--- config.mk ---
export PLATFORM = asap7
export DESIGN_NAME = refill_arbiter
export DESIGN_NICKNAME = d
export VERILOG_FILES = /design/src/rtl/refill_arbiter.sv
export SDC_FILE = /design/constraint.sdc
export NUM_CORES = 1
export LEC_CHECK = 0
export BUFFER_PORTS_ARGS = -buffer_cell BUFx2_ASAP7_75t_R
export CORE_ASPECT_RATIO = 1.1
export CORE_MARGIN = 1
export CORE_UTILIZATION = 45
export CORNER = BC
export DETAILED_ROUTE_END_ITERATION = 8
export PLACE_DENSITY = 0.84
export SYNTH_ARGS = -nofsm -noshare
export SYNTH_HDL_FRONTEND = slang
export SYNTH_SLANG_ARGS = --single-unit
--- constraint.sdc ---
# times in ps, capacitances in fF
create_clock -name clk -period 155 [get_ports clk]
set_clock_uncertainty 15 [all_clocks]
set_input_delay 23.25 -clock clk [delete_from_list [all_inputs] [get_ports clk]]
set_output_delay 23.25 -clock clk [all_outputs]
set_load 2 [all_outputs]
--- src/rtl/refill_arbiter.sv ---
// Round-robin arbiter sharing one main-memory line-refill port between cache requesters.
// One refill in flight; the returned line is handed back with a one-cycle ready pulse.
module refill_arbiter #(
  parameter int unsigned NUM_REQ   = 2,
  parameter int unsigned ADDR_W    = 32,
  parameter int unsigned LINE_BITS = 128
) (
  input  logic                       clk,
  input  logic                       rst,
  input  logic [NUM_REQ-1:0]         req_valid_i,
  input  logic [NUM_REQ*ADDR_W-1:0]  req_addr_i,
  output logic [NUM_REQ-1:0]         req_ready_o,
  output logic [LINE_BITS-1:0]       req_data_o,
  output logic                       mem_req_o,
  output logic [ADDR_W-1:0]          mem_addr_o,
  input  logic [LINE_BITS-1:0]       mem_data_in_i,
  input  logic                       mem_ready_i,
  output logic [$clog2(NUM_REQ)-1:0] grant_id_o,
  output logic                       busy_o
);

  localparam int unsigned IdW  = $clog2(NUM_REQ);
  localparam int unsigned OffW = $clog2(LINE_BITS / 8);

  typedef enum logic [1:0] {StIdle, StReq, StResp} state_e;

  state_e                 state_q, state_d;
  logic [IdW-1:0]         grant_q, grant_d;
  logic [IdW-1:0]         last_q, last_d;
  logic                   mem_req_q, mem_req_d;
  logic [ADDR_W-1:0]      mem_addr_q, mem_addr_d;
  logic [NUM_REQ-1:0]     req_ready_q, req_ready_d;
  logic [LINE_BITS-1:0]   req_data_q, req_data_d;
  logic                   busy_q, busy_d;

  logic                   pick_found;
  logic [IdW-1:0]         pick_id;
  logic [IdW-1:0]         cand;
  logic [ADDR_W-1:0]      line_addr;

  // Scan from last_q+1 upward, wrapping, so the pointer alone breaks ties.
  always_comb begin
    pick_found = 1'b0;
    pick_id    = '0;
    cand       = '0;
    for (int unsigned k = 1; k <= NUM_REQ; k++) begin
      cand = IdW'((32'(last_q) + k) % NUM_REQ);
      if (!pick_found && req_valid_i[cand]) begin
        pick_found = 1'b1;
        pick_id    = cand;
      end
    end
    line_addr            = req_addr_i[32'(pick_id) * ADDR_W +: ADDR_W];
    line_addr[OffW-1:0]  = '0;
  end

  always_comb begin
    state_d     = state_q;
    grant_d     = grant_q;
    last_d      = last_q;
    mem_req_d   = mem_req_q;
    mem_addr_d  = mem_addr_q;
    req_ready_d = '0;
    req_data_d  = req_data_q;
    busy_d      = busy_q;
    unique case (state_q)
      StIdle: begin
        if (pick_found) begin
          grant_d    = pick_id;
          mem_addr_d = line_addr;
          mem_req_d  = 1'b1;
          busy_d     = 1'b1;
          state_d    = StReq;
        end
      end
      StReq: begin
        if (mem_ready_i) begin
          req_data_d           = mem_data_in_i;
          mem_req_d            = 1'b0;
          req_ready_d[grant_q] = 1'b1;
          state_d              = StResp;
        end
      end
      StResp: begin
        last_d  = grant_q;
        busy_d  = 1'b0;
        state_d = StIdle;
      end
      default: state_d = StIdle;
    endcase
  end

  always_ff @(posedge clk or negedge rst) begin
    if (!rst) begin
      state_q     <= StIdle;
      grant_q     <= '0;
      last_q      <= IdW'(NUM_REQ - 1);
      mem_req_q   <= 1'b0;
      mem_addr_q  <= '0;
      req_ready_q <= '0;
      req_data_q  <= '0;
      busy_q      <= 1'b0;
    end else begin
      state_q     <= state_d;
      grant_q     <= grant_d;
      last_q      <= last_d;
      mem_req_q   <= mem_req_d;
      mem_addr_q  <= mem_addr_d;
      req_ready_q <= req_ready_d;
      req_data_q  <= req_data_d;
      busy_q      <= busy_d;
    end
  end

  assign req_ready_o = req_ready_q;
  assign req_data_o  = req_data_q;
  assign mem_req_o   = mem_req_q;
  assign mem_addr_o  = mem_addr_q;
  assign grant_id_o  = grant_q;
  assign busy_o      = busy_q;

endmodule

==> results of run 1 <==
routing by layer:
layer,routed length (microns),vias to the layer above,global-route usage (%)
M1,-,4668,-
M2,1291,7141,27.60
M3,2912,1861,31.47
M4,856,382,6.471
M5,436,6,4.874
M6,1,2,0
M7,2,-,0
power by group through the flow:
stage / Sequential, mW / Combinational [mW] / Clock (mW)
after CTS: 3.00 / 5.26 / 1.48
after detailed placement: 3.06 / 3.99 / 0
after global placement: 3.05 / 3.95 / 0
final: 3.09 / 6.31 / 1.50
after floorplan: 3.03 / 2.76 / 0
after global routing: 3.10 / 6.42 / 1.54
timing repair:
item | in CTS | in global routing
hold buffers | 298 | 323
hold endpoints to repair | 323 | 158
endpoints found under the setup margin | 322 | 322
gates cloned | 7 | 0
setup buffers | 88 | 65
gates resized for setup | 193 | 7
pin swaps | 2 | 3
through the flow:
stage / setup TNS [ps] / utilization, %
final: -7928 / 90.33
after global routing: -8780 / 90.33
after CTS: -5643 / 77.98
after detailed placement: -3200 / 61.01
after global placement: -3034 / 61.01
after floorplan: -2897 / -
logic make-up after synthesis:
logic type             Yosys count
AO/OA/AOI/OAI                  190
buffers and inverters          211
flip-flops                     164
other                            2
AND/OR/NAND/NOR                166
sequential cells by signal (all words and copies together), names as in the netlist:
signal and flops:
state_q 2, grant_id_o 1, busy_o 1, mem_addr_o 28, req_data_o 128, req_ready_o 2, mem_req_o 1, last_q 1
area by class of cell:
type	count	area (sq um)	area share (%)
Timing Repair Buffer	1165	92.70	42.81
Sequential cell	164	62.17	28.71
Multi-Input combinational cell	357	36.16	16.70
Inverter	166	7.392	3.414
Tie cell	168	7.348	3.394
Clock inverter	15	3.820	1.764
Tap cell	120	3.499	1.616
Clock buffer	17	3.368	1.556
Timing Repair inverter	1	0.05832	0.02694
cell usage after synthesis, types with 5 or more instances:
library cell  count
BUFx3            10
BUFx2            24
DFFASRHQNx1     164
AND2x2          128
NAND2x1          30
AO21x2           80
INVx1           164
AOI21x1          28
OA21x2            5
AO21x1           46
BUFx6f           10
AOI22x1          28
cells in the final DEF (no fill, tap or decap), drive strengths merged, types with 4 or more instances in the layout:
cell type | Yosys | final
DFFASRHQN | 164 | 164
AO21 | 126 | 126
AND2 | 128 | 128
NAND2 | 31 | 31
CKINVDC | 0 | 10
TIELO | 1 | 4
OA21 | 5 | 5
BUF | 45 | 1182
INV | 166 | 172
AOI22 | 28 | 28
OR3 | 3 | 4
TIEHI | 1 | 164
AOI21 | 28 | 28
path summary, 6_finish.rpt:
path	to	slack (ps)	depth (start not counted)
hold / removal	req_data_o[44]	5	6
min in group asynchronous	grant_id_o	10	6
max in group asynchronous	req_data_o[68]	37	7
hold reg to reg	req_data_o[77]	34	2
setup / recovery	req_data_o[95]	-42	5
setup reg to reg	req_data_o[95]	-42	5
worst register-to-register path: cells and delay by family (launching register included):
family	cells	stage delay, ps
buf+inv	3	67
flops	1	47
simple gates	1	33
compound gates	1	27
==> key figures, run 1 <==
Place
  • Port Buffers: roughly 350
  • Pre-CTS WS: -25.91 ps
  • DP HPWL: ~2100 microns
  • Placed Area: 146.2 sq um
  • Placed cell count: about 1400
  • Final RePlAce weighted congestion: between 0.5 and 0.6

Drt
  • Residual DRC: 0
  • Detailed Route Iter0 Violations: 337
  • Drt wl/cell: approximately 2.5 microns
  • Vias: between 10000 and 15000
  • DRT Wirelength: around 5500 microns
  • Post-DRT Antenna Nets: 0
  • DRT Pass-1 Iters: 4
  • Routed vias/inst: 6.470

Power and ir drop
  • LEAKAGE: ~120 nW
  • Clock power frac: 13.8%
  • Sequential share of power: 28.3%
  • Combinational Power Share: between 50 and 60%
  • P_int: approximately 7 mW
  • Sw frac: 36.77%
  • Maximum vdd drop: roughly 24 mV
  • Pwr Density: about 50000 nW/um^2
  • P_sw: between 4 and 5 mW
  • Tot Pwr: between 10 and 15 mW

Timing
  • Part of the cycle the worst path needs: 126.9%
  • Setup ws final: -41.77 ps
  • Fin Hold WS: around 4.5 ps
  • Peak Freq: slightly above 5000 MHz
  • Final setup fails: about 320
  • Actual slew at the worst max-slew pin: around 100 ps
  • Final Hold Fails: 0
  • RSZ-0062 raised after global routing: true
  • Final min period: just under 200 ps
  • Final slew viol count: 0
  • Max-Slew Margin vs Limit: between 60% and 70%

Yosys
  • Largest family of logic cells by synthesized area: compound AO/OA/AOI/OAI gates
  • Compound-Gate Fraction of Synth Area: a little under a fifth
  • Fraction of registers with async set or reset after synthesis: 100.0%
  • Synth Warn #: 1
  • Register area share after synthesis: approximately 57%
  • Post-synthesis simple-gate area fraction: a little over an eighth
  • Number of synthesized register bits: 164
  • XOR/XNOR share of the synthesized area: 0%
  • Dominant cells by area after synthesis: DFFASRHQNx1, AND2x2, AO21x2
  • Synth Cell Area: 108.9 sq um
  • Cell variety after synth: 24
  • Area leader, netlist: DFFASRHQNx1
  • Synth top area share: roughly 57%
  • Post-synthesis adder-cell area fraction: 0%
  • Synth Flop Type: DFFASRHQNx1
  • Syn_area_per_cell: about 0.15 sq um
  • Syn Inst Count: about 730

CTS
  • H-tree lvl count: 4
  • TritonCTS Buffers: 17
  • Clock buffer depth: 2
  • Clock sink count: roughly 160
  • CTS tree: built
  • Clock transition at the registers of the reported paths: around 16 ps
  • Root Driver: BUFx4
  • Clock Latency Late Sink: about 64 ps

Floorplanning
  • Rows: 60
  • I/O Pins: about 360
  • Die ar.: 308.3 sq um
  • Initial Util: 45.43%
  • Die H: ~18 microns
  • Core outline area: roughly 240 sq um
  • Die width: ~17 microns

Finish
  • Area growth syn-to-layout: 98.82%
  • Layout cell share with drive strength beyond 1: slightly below 70%
  • # nets final: 2237
  • Design area: 216.5 sq um
  • Filler cells: 631
  • Cell Count, Final, Fillers Out: approximately 2200
  • Antenna diodes: 0

Setup path
  • Cell Chain, Critical Path: INVx2 -> OR3x2 -> BUFx4f -> BUFx4f -> AO21x2
  • Critical path's slowest cell: DFFASRHQNx1
  • Crit-path most repeated cell: BUFx4f
  • CP Capture Type: flip-flop
  • Data required, critical path: 198 ps
  • Beginning of the critical path: state_q[1]
  • Buf/Inv on CP: 3
  • Crit Path Category: reg -> reg
  • Crit-path max cell delay: approximately 47 ps
  • Crit path launch type: flip-flop
  • Worst endpoint data arrival time: around 240 ps
  • Delay-heaviest family, CP: buffers and inverters
  • Max Fanout on Critical Path: 16
  • Reg2reg start: state_q[1]

Run
  • Max-capacitance violation count: 0

Global routing
  • First-pass GRT wire length: approximately 5700 microns
  • Grt ovf: 0
  • GRT Total Usage: between 10% and 20%
  • Vias in the first global route: around 11000
  • Largest net degree at the start of global routing: 52

Min path
  • Hold wc startpoint: mem_data_in_i[44]
  • Worst hold path type: in -> reg

Status
  • Failing checks: setup timing
  • Run status: finished, violations left
No activity file was read; power rests on OpenSTA's default activity.
==> inputs of run 2 (changes only) <==
--- a/config.mk
+++ b/config.mk
@@ -11,7 +11,7 @@
 export CORE_UTILIZATION = 45
 export CORNER = BC
 export DETAILED_ROUTE_END_ITERATION = 8
-export PLACE_DENSITY = 0.84
+export PLACE_DENSITY_LB_ADDON = 0.05
 export SYNTH_ARGS = -nofsm -noshare
 export SYNTH_HDL_FRONTEND = slang
 export SYNTH_SLANG_ARGS = --single-unit
==> run 2 against run 1 <==
  * Highest routed layer is now M5
  * Clock power is essentially flat
  * Critical path depth grew 1
  * Largest power group unchanged
  * Design area shrank 3.8%
  * Fmax grew 5.2%
  * Worst hold slack lost 1.6 ps
  * Utilization shrank 3.4 points
  * The run still ends with setup timing unresolved
  * Worst setup slack gained 9.7 ps
  * Register-to-register slack gained 9.7 ps
  * Cell count shrank 3.9%
  * Combinational power shrank 12%
==> key figures, run 2 (synthesis gave the netlist of run 1 again) <==
Drt
  • M4 WL: 610 microns (was 856 microns)
  • M3 wire length: 2371 microns (was 2912 microns)
  • Detailed Route Iter0 Violations: 186 (was 337)
  • Drt wl/cell: 2.118 microns (was 2.532 microns)
  • DRT Wirelength: 4425 microns (was 5501 microns)
  • Routed vias/inst: 6.062 (was 6.470)
  • Vias: 12660 (was 14060)
  • DRT Pass-1 Iters: 4 (unchanged)
  • Post-DRT Antenna Nets: 0 (unchanged)
  • M2 wire length: 1177 microns (was 1291 microns)
  • Residual DRC: 0 (unchanged)

Floorplanning
  • Die H: 18.32 microns (unchanged)
  • Initial Util: 45.43% (unchanged)
  • Die ar.: 308.3 sq um (unchanged)
  • Die width: 16.83 microns (unchanged)
  • Core outline area: 239.7 sq um (unchanged)
  • I/O Pins: 362 (unchanged)
  • Rows: 60 (unchanged)

CTS
  • Clock Latency Late Sink: 64 ps (about the same)
  • Clock sink count: 164 (unchanged)
  • Clock transition at the registers of the reported paths: 17 ps (was 16 ps)
  • Clock buffer depth: 2 (unchanged)
  • CTS tree: built (unchanged)
  • Root Driver: BUFx4 (unchanged)
  • TritonCTS Buffers: 17 (unchanged)
  • H-tree lvl count: 4 (unchanged)

Power and ir drop
  • Combinational Power Share: 55.2% (was 57.9%)
  • Tot Pwr: 10.09 mW (was 10.89 mW)
  • P_sw: 3.572 mW (was 4.004 mW)
  • Sequential share of power: 30.2% (was 28.3%)
  • Clock power frac: 14.6% (was 13.8%)
  • Maximum vdd drop: 18.21 mV (was 23.57 mV)
  • Sw frac: 35.41% (was 36.77%)
  • P_int: 6.515 mW (was 6.886 mW)
  • LEAKAGE: 110.6 nW (was 115.4 nW)
  • Pwr Density: 48410 nW/um^2 (was 50300 nW/um^2)

Global routing
  • First-pass GRT wire length: 4924 microns (was 5655 microns)
  • Vias in the first global route: 9975 (was 10670)
  • Grt ovf: 0 (unchanged)
  • GRT Total Usage: 12.33% (was 14.41%)
  • Largest net degree at the start of global routing: 35 (was 52)

Setup path
  • Worst endpoint data arrival time: 220 ps (was 239 ps)
  • Max Fanout on Critical Path: 23 (was 16)
  • Data required, critical path: 188 ps (was 198 ps)
  • CP Capture Type: flip-flop (unchanged)
  • Crit Path Category: reg -> reg (unchanged)
  • Worst reg-to-reg path cell count: 6 (was 5)
  • Crit path launch type: flip-flop (unchanged)

Status
  • Run status: finished, violations left (unchanged)
  • Failing checks: setup timing (unchanged)

Run
  • Max-capacitance violation count: 0 (unchanged)

Finish
  • # nets final: 2153 (was 2237)
  • Filler cells: 843 (was 631)
  • Max reg flops: 128 (unchanged)
  • Antenna diodes: 0 (unchanged)
  • Most frequent cells in the layout: BUFx2, BUFx3, DFFASRHQNx1, TIEHIx1, INVx1 (unchanged)
  • Commonest non-fill, non-tap cell in the layout: BUFx2 (unchanged)
  • Design area: 208.4 sq um (was 216.5 sq um)
  • Area of the multi-input gates: 35.88 sq um (was 36.16 sq um)
  • Area growth syn-to-layout: 91.35% (was 98.82%)
  • Layout cell share with drive strength beyond 1: 67.90% (was 69.26%)
  • Register area: 62.17 sq um (unchanged)

Place
  • Placed Area: 145.8 sq um (was 146.2 sq um)
  • Final RePlAce weighted congestion: 0.5671 (was 0.5639)
  • Port Buffers: 349 (unchanged)
  • Pre-CTS WS: -22.05 ps (was -25.91 ps)
  • DP HPWL: 2080 microns (was 2110 microns)

Min path
  • Worst hold path type: in -> reg (unchanged)
  • Hold depth: 6 (unchanged)

Timing
  • RSZ-0062 raised after global routing: true (unchanged)
  • Max-Slew Margin vs Limit: 77.23% (was 68.44%)
  • Actual slew at the worst max-slew pin: 72.86 ps (was 101.0 ps)
  • Final min period: 187.1 ps (was 196.8 ps)
  • Total Neg Setup Slack: -6441 ps (was -7928 ps)
  • Final setup fails: 322 (unchanged)
  • Part of the cycle the worst path needs: 120.7% (was 126.9%)
  • Peak Freq: 5344 MHz (was 5082 MHz)
  • Setup ws final: -32.11 ps (was -41.77 ps)
  • Final Hold Fails: 0 (unchanged)
  • Final slew viol count: 0 (unchanged)
run 2: cell type report:
type,instances,share of cell area [%]
Clock inverter,12,1.029
Timing Repair Buffer,1083,41.33
Multi-Input combinational cell,356,17.22
Inverter,166,3.533
Clock buffer,20,1.847
Sequential cell,164,29.83
Tap cell,120,1.679
Tie cell,168,3.526
run 2: path summary, 6_finish.rpt:
kind,start,endpoint,slack (ps)
worst max register to register,state_q[1],req_data_o[9],-32
worst max-delay path,state_q[1],req_data_o[9],-32
max in group asynchronous,rst,req_data_o[93],55
worst min-delay path,mem_data_in_i[87],req_data_o[87],3
worst min register to register,mem_addr_o[10],mem_addr_o[10],25
min in group asynchronous,rst,req_data_o[110],6
run 2: power groups by stage:
stage	Combinational, mW	Sequential, mW	Clock [mW]
6_report	5.57	3.05	1.47
5_1_grt	5.72	3.07	1.51
4_1_cts	5.16	3.01	1.47
3_5_place_dp	3.96	3.06	0
3_3_place_gp	3.95	3.05	0
2_1_floorplan	2.76	3.03	0
run 2: worst max-delay path, stage by stage, from the launching register on:
cell         delay, ps
DFFASRHQNx1         45
INVx2                7
OR3x2               29
INVx5               15
BUFx12f             18
AND2x2              20
AO21x2              12
run 2: per-layer routing:
layer  vias to the layer above  global-route usage, %  share of wire, %
M6                           0                      0                 0
M7                           -                      0                 0
M2                        6567                  25.19                27
M4                         286                  5.503                14
M3                        1313                  25.60                54
M5                           0                  4.317               6.0
M1                        4498                      -                 -
run 2: repair_timing:
action | 4_1_cts | 5_1_grt
hold buffers | 294 | 330
gates cloned | 4 | 0
setup buffers | 68 | 1
resized for setup | 190 | 6
endpoints found under the setup margin | 322 | 322
hold endpoints to repair | 323 | 158
pin swaps | 5 | 4
run 2: per-stage QoR:
step	cells	util (%)	hold slack (ps)
after floorplan	899	-	-17.54
after global placement	1360	60.84	11.21
after detailed placement	1360	60.84	11.06
after CTS	1758	76.70	-44.99
after global routing	2089	86.93	0.2229
final	2089	86.93	2.977
==> inputs of run 3 (changes only) <==
--- a/config.mk
+++ b/config.mk
@@ -11,6 +11,7 @@
 export CORE_UTILIZATION = 45
 export CORNER = BC
 export DETAILED_ROUTE_END_ITERATION = 8
+export MAX_ROUTING_LAYER = M5
 export PLACE_DENSITY_LB_ADDON = 0.05
 export SYNTH_ARGS = -nofsm -noshare
 export SYNTH_HDL_FRONTEND = slang
==> run 3 against run 2 <==
  * The flow still finishes with violations (setup timing)
  * Cell count rose by 1.1%
  * Combinational power grew 2%
  * Utilization up 0.60 points
  * Sequential power barely moved
  * Via count shrank 0.36%
  * Sequential share of layout area shrank 0.20 points
  * Critical path type unchanged
  * Register-to-register slack worse by 11 ps
  * Worst hold slack better by 0.58 ps
==> key figures, run 3 (synthesis gave the netlist of run 1 again) <==
Global routing
  • Vias in the first global route: 9834 (was 9975)
  • First-pass GRT wire length: 4772 microns (was 4924 microns)
  • Largest net degree at the start of global routing: 38 (was 35)
  • GRT Total Usage: 15.49% (was 12.33%)
  • Grt ovf: 0 (unchanged)

Run
  • Max-capacitance violation count: 0 (unchanged)

CTS
  • Root Driver: BUFx4 (unchanged)
  • TritonCTS Buffers: 17 (unchanged)
  • H-tree lvl count: 4 (unchanged)
  • CTS tree: built (unchanged)
  • Clock buffer depth: 2 (unchanged)
  • Clock sink count: 164 (unchanged)
  • Clock Latency Late Sink: 64 ps (about the same)
  • Clock transition at the registers of the reported paths: 17 ps (about the same)

Setup path
  • Reg2reg start: state_q[1] (unchanged)
  • Critical path's slowest cell: DFFASRHQNx1 (unchanged)
  • Worst endpoint data arrival time: 240 ps (was 220 ps)
  • Data required, critical path: 197 ps (was 188 ps)
  • Max Fanout on Critical Path: 35 (was 23)
  • Crit path launch type: flip-flop (unchanged)
  • Cell Chain, Critical Path: INVx2 -> OR3x2 -> BUFx6f -> BUFx10 -> AO21x2 (was INVx2 -> OR3x2 -> INVx5 -> BUFx12f -> AND2x2 -> AO21x2)
  • R2r setup slk: -43 ps (was -32 ps)
  • Crit Path Category: reg -> reg (unchanged)
  • CP Capture Type: flip-flop (unchanged)
  • FF-to-FF End: req_data_o[94] (was req_data_o[9])
  • Worst reg-to-reg path cell count: 5 (was 6)
  • Crit-path max cell delay: 47 ps (was 45 ps)

Drt
  • M2 wire length: 1206 microns (was 1177 microns)
  • Post-DRT Antenna Nets: 0 (unchanged)
  • Routed vias/inst: 5.977 (was 6.062)
  • Drt wl/cell: 2.042 microns (was 2.118 microns)
  • DRT Pass-1 Iters: 4 (unchanged)
  • M4 WL: 558 microns (was 610 microns)
  • Vias: 12620 (was 12660)
  • M3 wire length: 2313 microns (was 2371 microns)
  • Residual DRC: 0 (unchanged)
  • DRT Wirelength: 4310 microns (was 4425 microns)
  • Detailed Route Iter0 Violations: 232 (was 186)

Timing
  • Max-Slew Margin vs Limit: 79.29% (was 77.23%)
  • Final setup fails: 323 (was 322)
  • RSZ-0062 raised after global routing: true (unchanged)
  • Peak Freq: 5039 MHz (was 5344 MHz)
  • Final min period: 198.5 ps (was 187.1 ps)
  • Actual slew at the worst max-slew pin: 66.27 ps (was 72.86 ps)
  • Part of the cycle the worst path needs: 128.0% (was 120.7%)
  • Final Hold Fails: 0 (unchanged)
  • Setup ws final: -43.45 ps (was -32.11 ps)
  • Final slew viol count: 0 (unchanged)

Finish
  • Antenna diodes: 0 (unchanged)
  • Cell Count, Final, Fillers Out: 2111 (was 2089)
  • Layout cell share with drive strength beyond 1: 68.26% (was 67.90%)
  • Commonest non-fill, non-tap cell in the layout: BUFx2 (unchanged)
  • Max reg flops: 128 (unchanged)
  • Final core utilization: 87.53% (was 86.93%)
  • Area growth syn-to-layout: 92.66% (was 91.35%)
  • # nets final: 2177 (was 2153)
  • Most frequent cells in the layout: BUFx2, BUFx3, DFFASRHQNx1, TIEHIx1, INVx1 (unchanged)

Power and ir drop
  • LEAKAGE: 111.9 nW (was 110.6 nW)
  • Pwr Density: 48250 nW/um^2 (was 48410 nW/um^2)
  • Maximum vdd drop: 19.92 mV (was 18.21 mV)
  • Tot Pwr: 10.12 mW (was 10.09 mW)

Floorplanning
  • Die ar.: 308.3 sq um (unchanged)
  • Rows: 60 (unchanged)
  • Initial Util: 45.43% (unchanged)
  • I/O Pins: 362 (unchanged)
  • Die width: 16.83 microns (unchanged)
  • Core outline area: 239.7 sq um (unchanged)
  • Die H: 18.32 microns (unchanged)

Min path
  • Worst hold path type: in -> reg (unchanged)
  • Worst Hold Path EP: req_data_o[81] (was req_data_o[87])
  • Hold wc startpoint: mem_data_in_i[81] (was mem_data_in_i[87])
  • Hold depth: 6 (unchanged)

Status
  • Failing checks: setup timing (unchanged)
  • Run status: finished, violations left (unchanged)

Place
  • DP HPWL: 2065 microns (was 2080 microns)
  • Final RePlAce weighted congestion: 0.5963 (was 0.5671)
  • Placed cell count: 1360 (unchanged)
  • Port Buffers: 349 (unchanged)
-- run 3: report_power, final --
group	internal [mW]	total, mW	switching (mW)	leakage (nW)
clock	0.696	1.39	0.694	4.30
sequential	2.71	3.03	0.326	19.0
combinational	3.17	5.70	2.53	88.6
total	6.57	10.1	3.55	112
-- run 3: layout make-up --
| cell class | instances | area [sq um] |
|---|---|---|
| clock buffers | 18 | 3.543 |
| inverters | 166 | 7.363 |
| fillers | 754 | 29.89 |
| repair inverters | 1 | 0.08748 |
| flip-flops and latches | 164 | 62.17 |
| well taps | 120 | 3.499 |
| multi-input cells | 356 | 36.06 |
| repair buffers | 1106 | 87.90 |
| tie cells | 168 | 7.348 |
| clock inverters | 12 | 1.837 |
-- run 3: worst max-delay path by stage --
| stage | end | slack, ps | from |
|---|---|---|---|
| 3_3_place_gp | req_data_o[124] | -24 | state_q[1] |
| 6_report | req_data_o[94] | -43 | state_q[1] |
| 5_1_grt | req_data_o[79] | -39 | state_q[1] |
| 3_5_place_dp | req_data_o[80] | -23 | state_q[1] |
| 2_1_floorplan | req_data_o[0] | -23 | state_q[0] |
| 4_1_cts | req_data_o[53] | -25 | state_q[1] |
-- run 3: stage by stage --
stage	hold WS [ps]	setup TNS (ps)	setup WS [ps]	area (sq um)
3_3_place_gp	10.86	-3070	-23.51	145.8
4_1_cts	-41.53	-5619	-24.64	181.8
3_5_place_dp	11.01	-3103	-23.40	145.8
5_1_grt	1.238	-8128	-39.13	209.8
2_1_floorplan	-17.54	-2897	-23.24	117.6
6_report	3.561	-7243	-43.45	209.8
-- run 3: repair_timing --
| action | 4_1_cts | 5_1_grt |
|---|---|---|
| gates resized for setup | 188 | 18 |
| gates cloned | 4 | 1 |
| pin swaps | 5 | 7 |
| hold buffers | 292 | 330 |
| endpoints found under the setup margin | 322 | 322 |
| setup buffers | 59 | 37 |
| endpoints found under the hold margin | 323 | 158 |
-- run 3: critical path, delay by kind of cell, from the launching register on --
family,cells,cell delay (ps)
buffers and inverters,3,48
DFF,1,47
AOI/OAI and AO/OA,1,28
and+or+nand+nor,1,34
-- run 3: layer usage --
metal	global-route usage [%]	share of wire, %
M6	-	0
M5	4.226	5.4
M4	4.892	13
M2	25.30	28
M7	-	0
M3	24.09	54
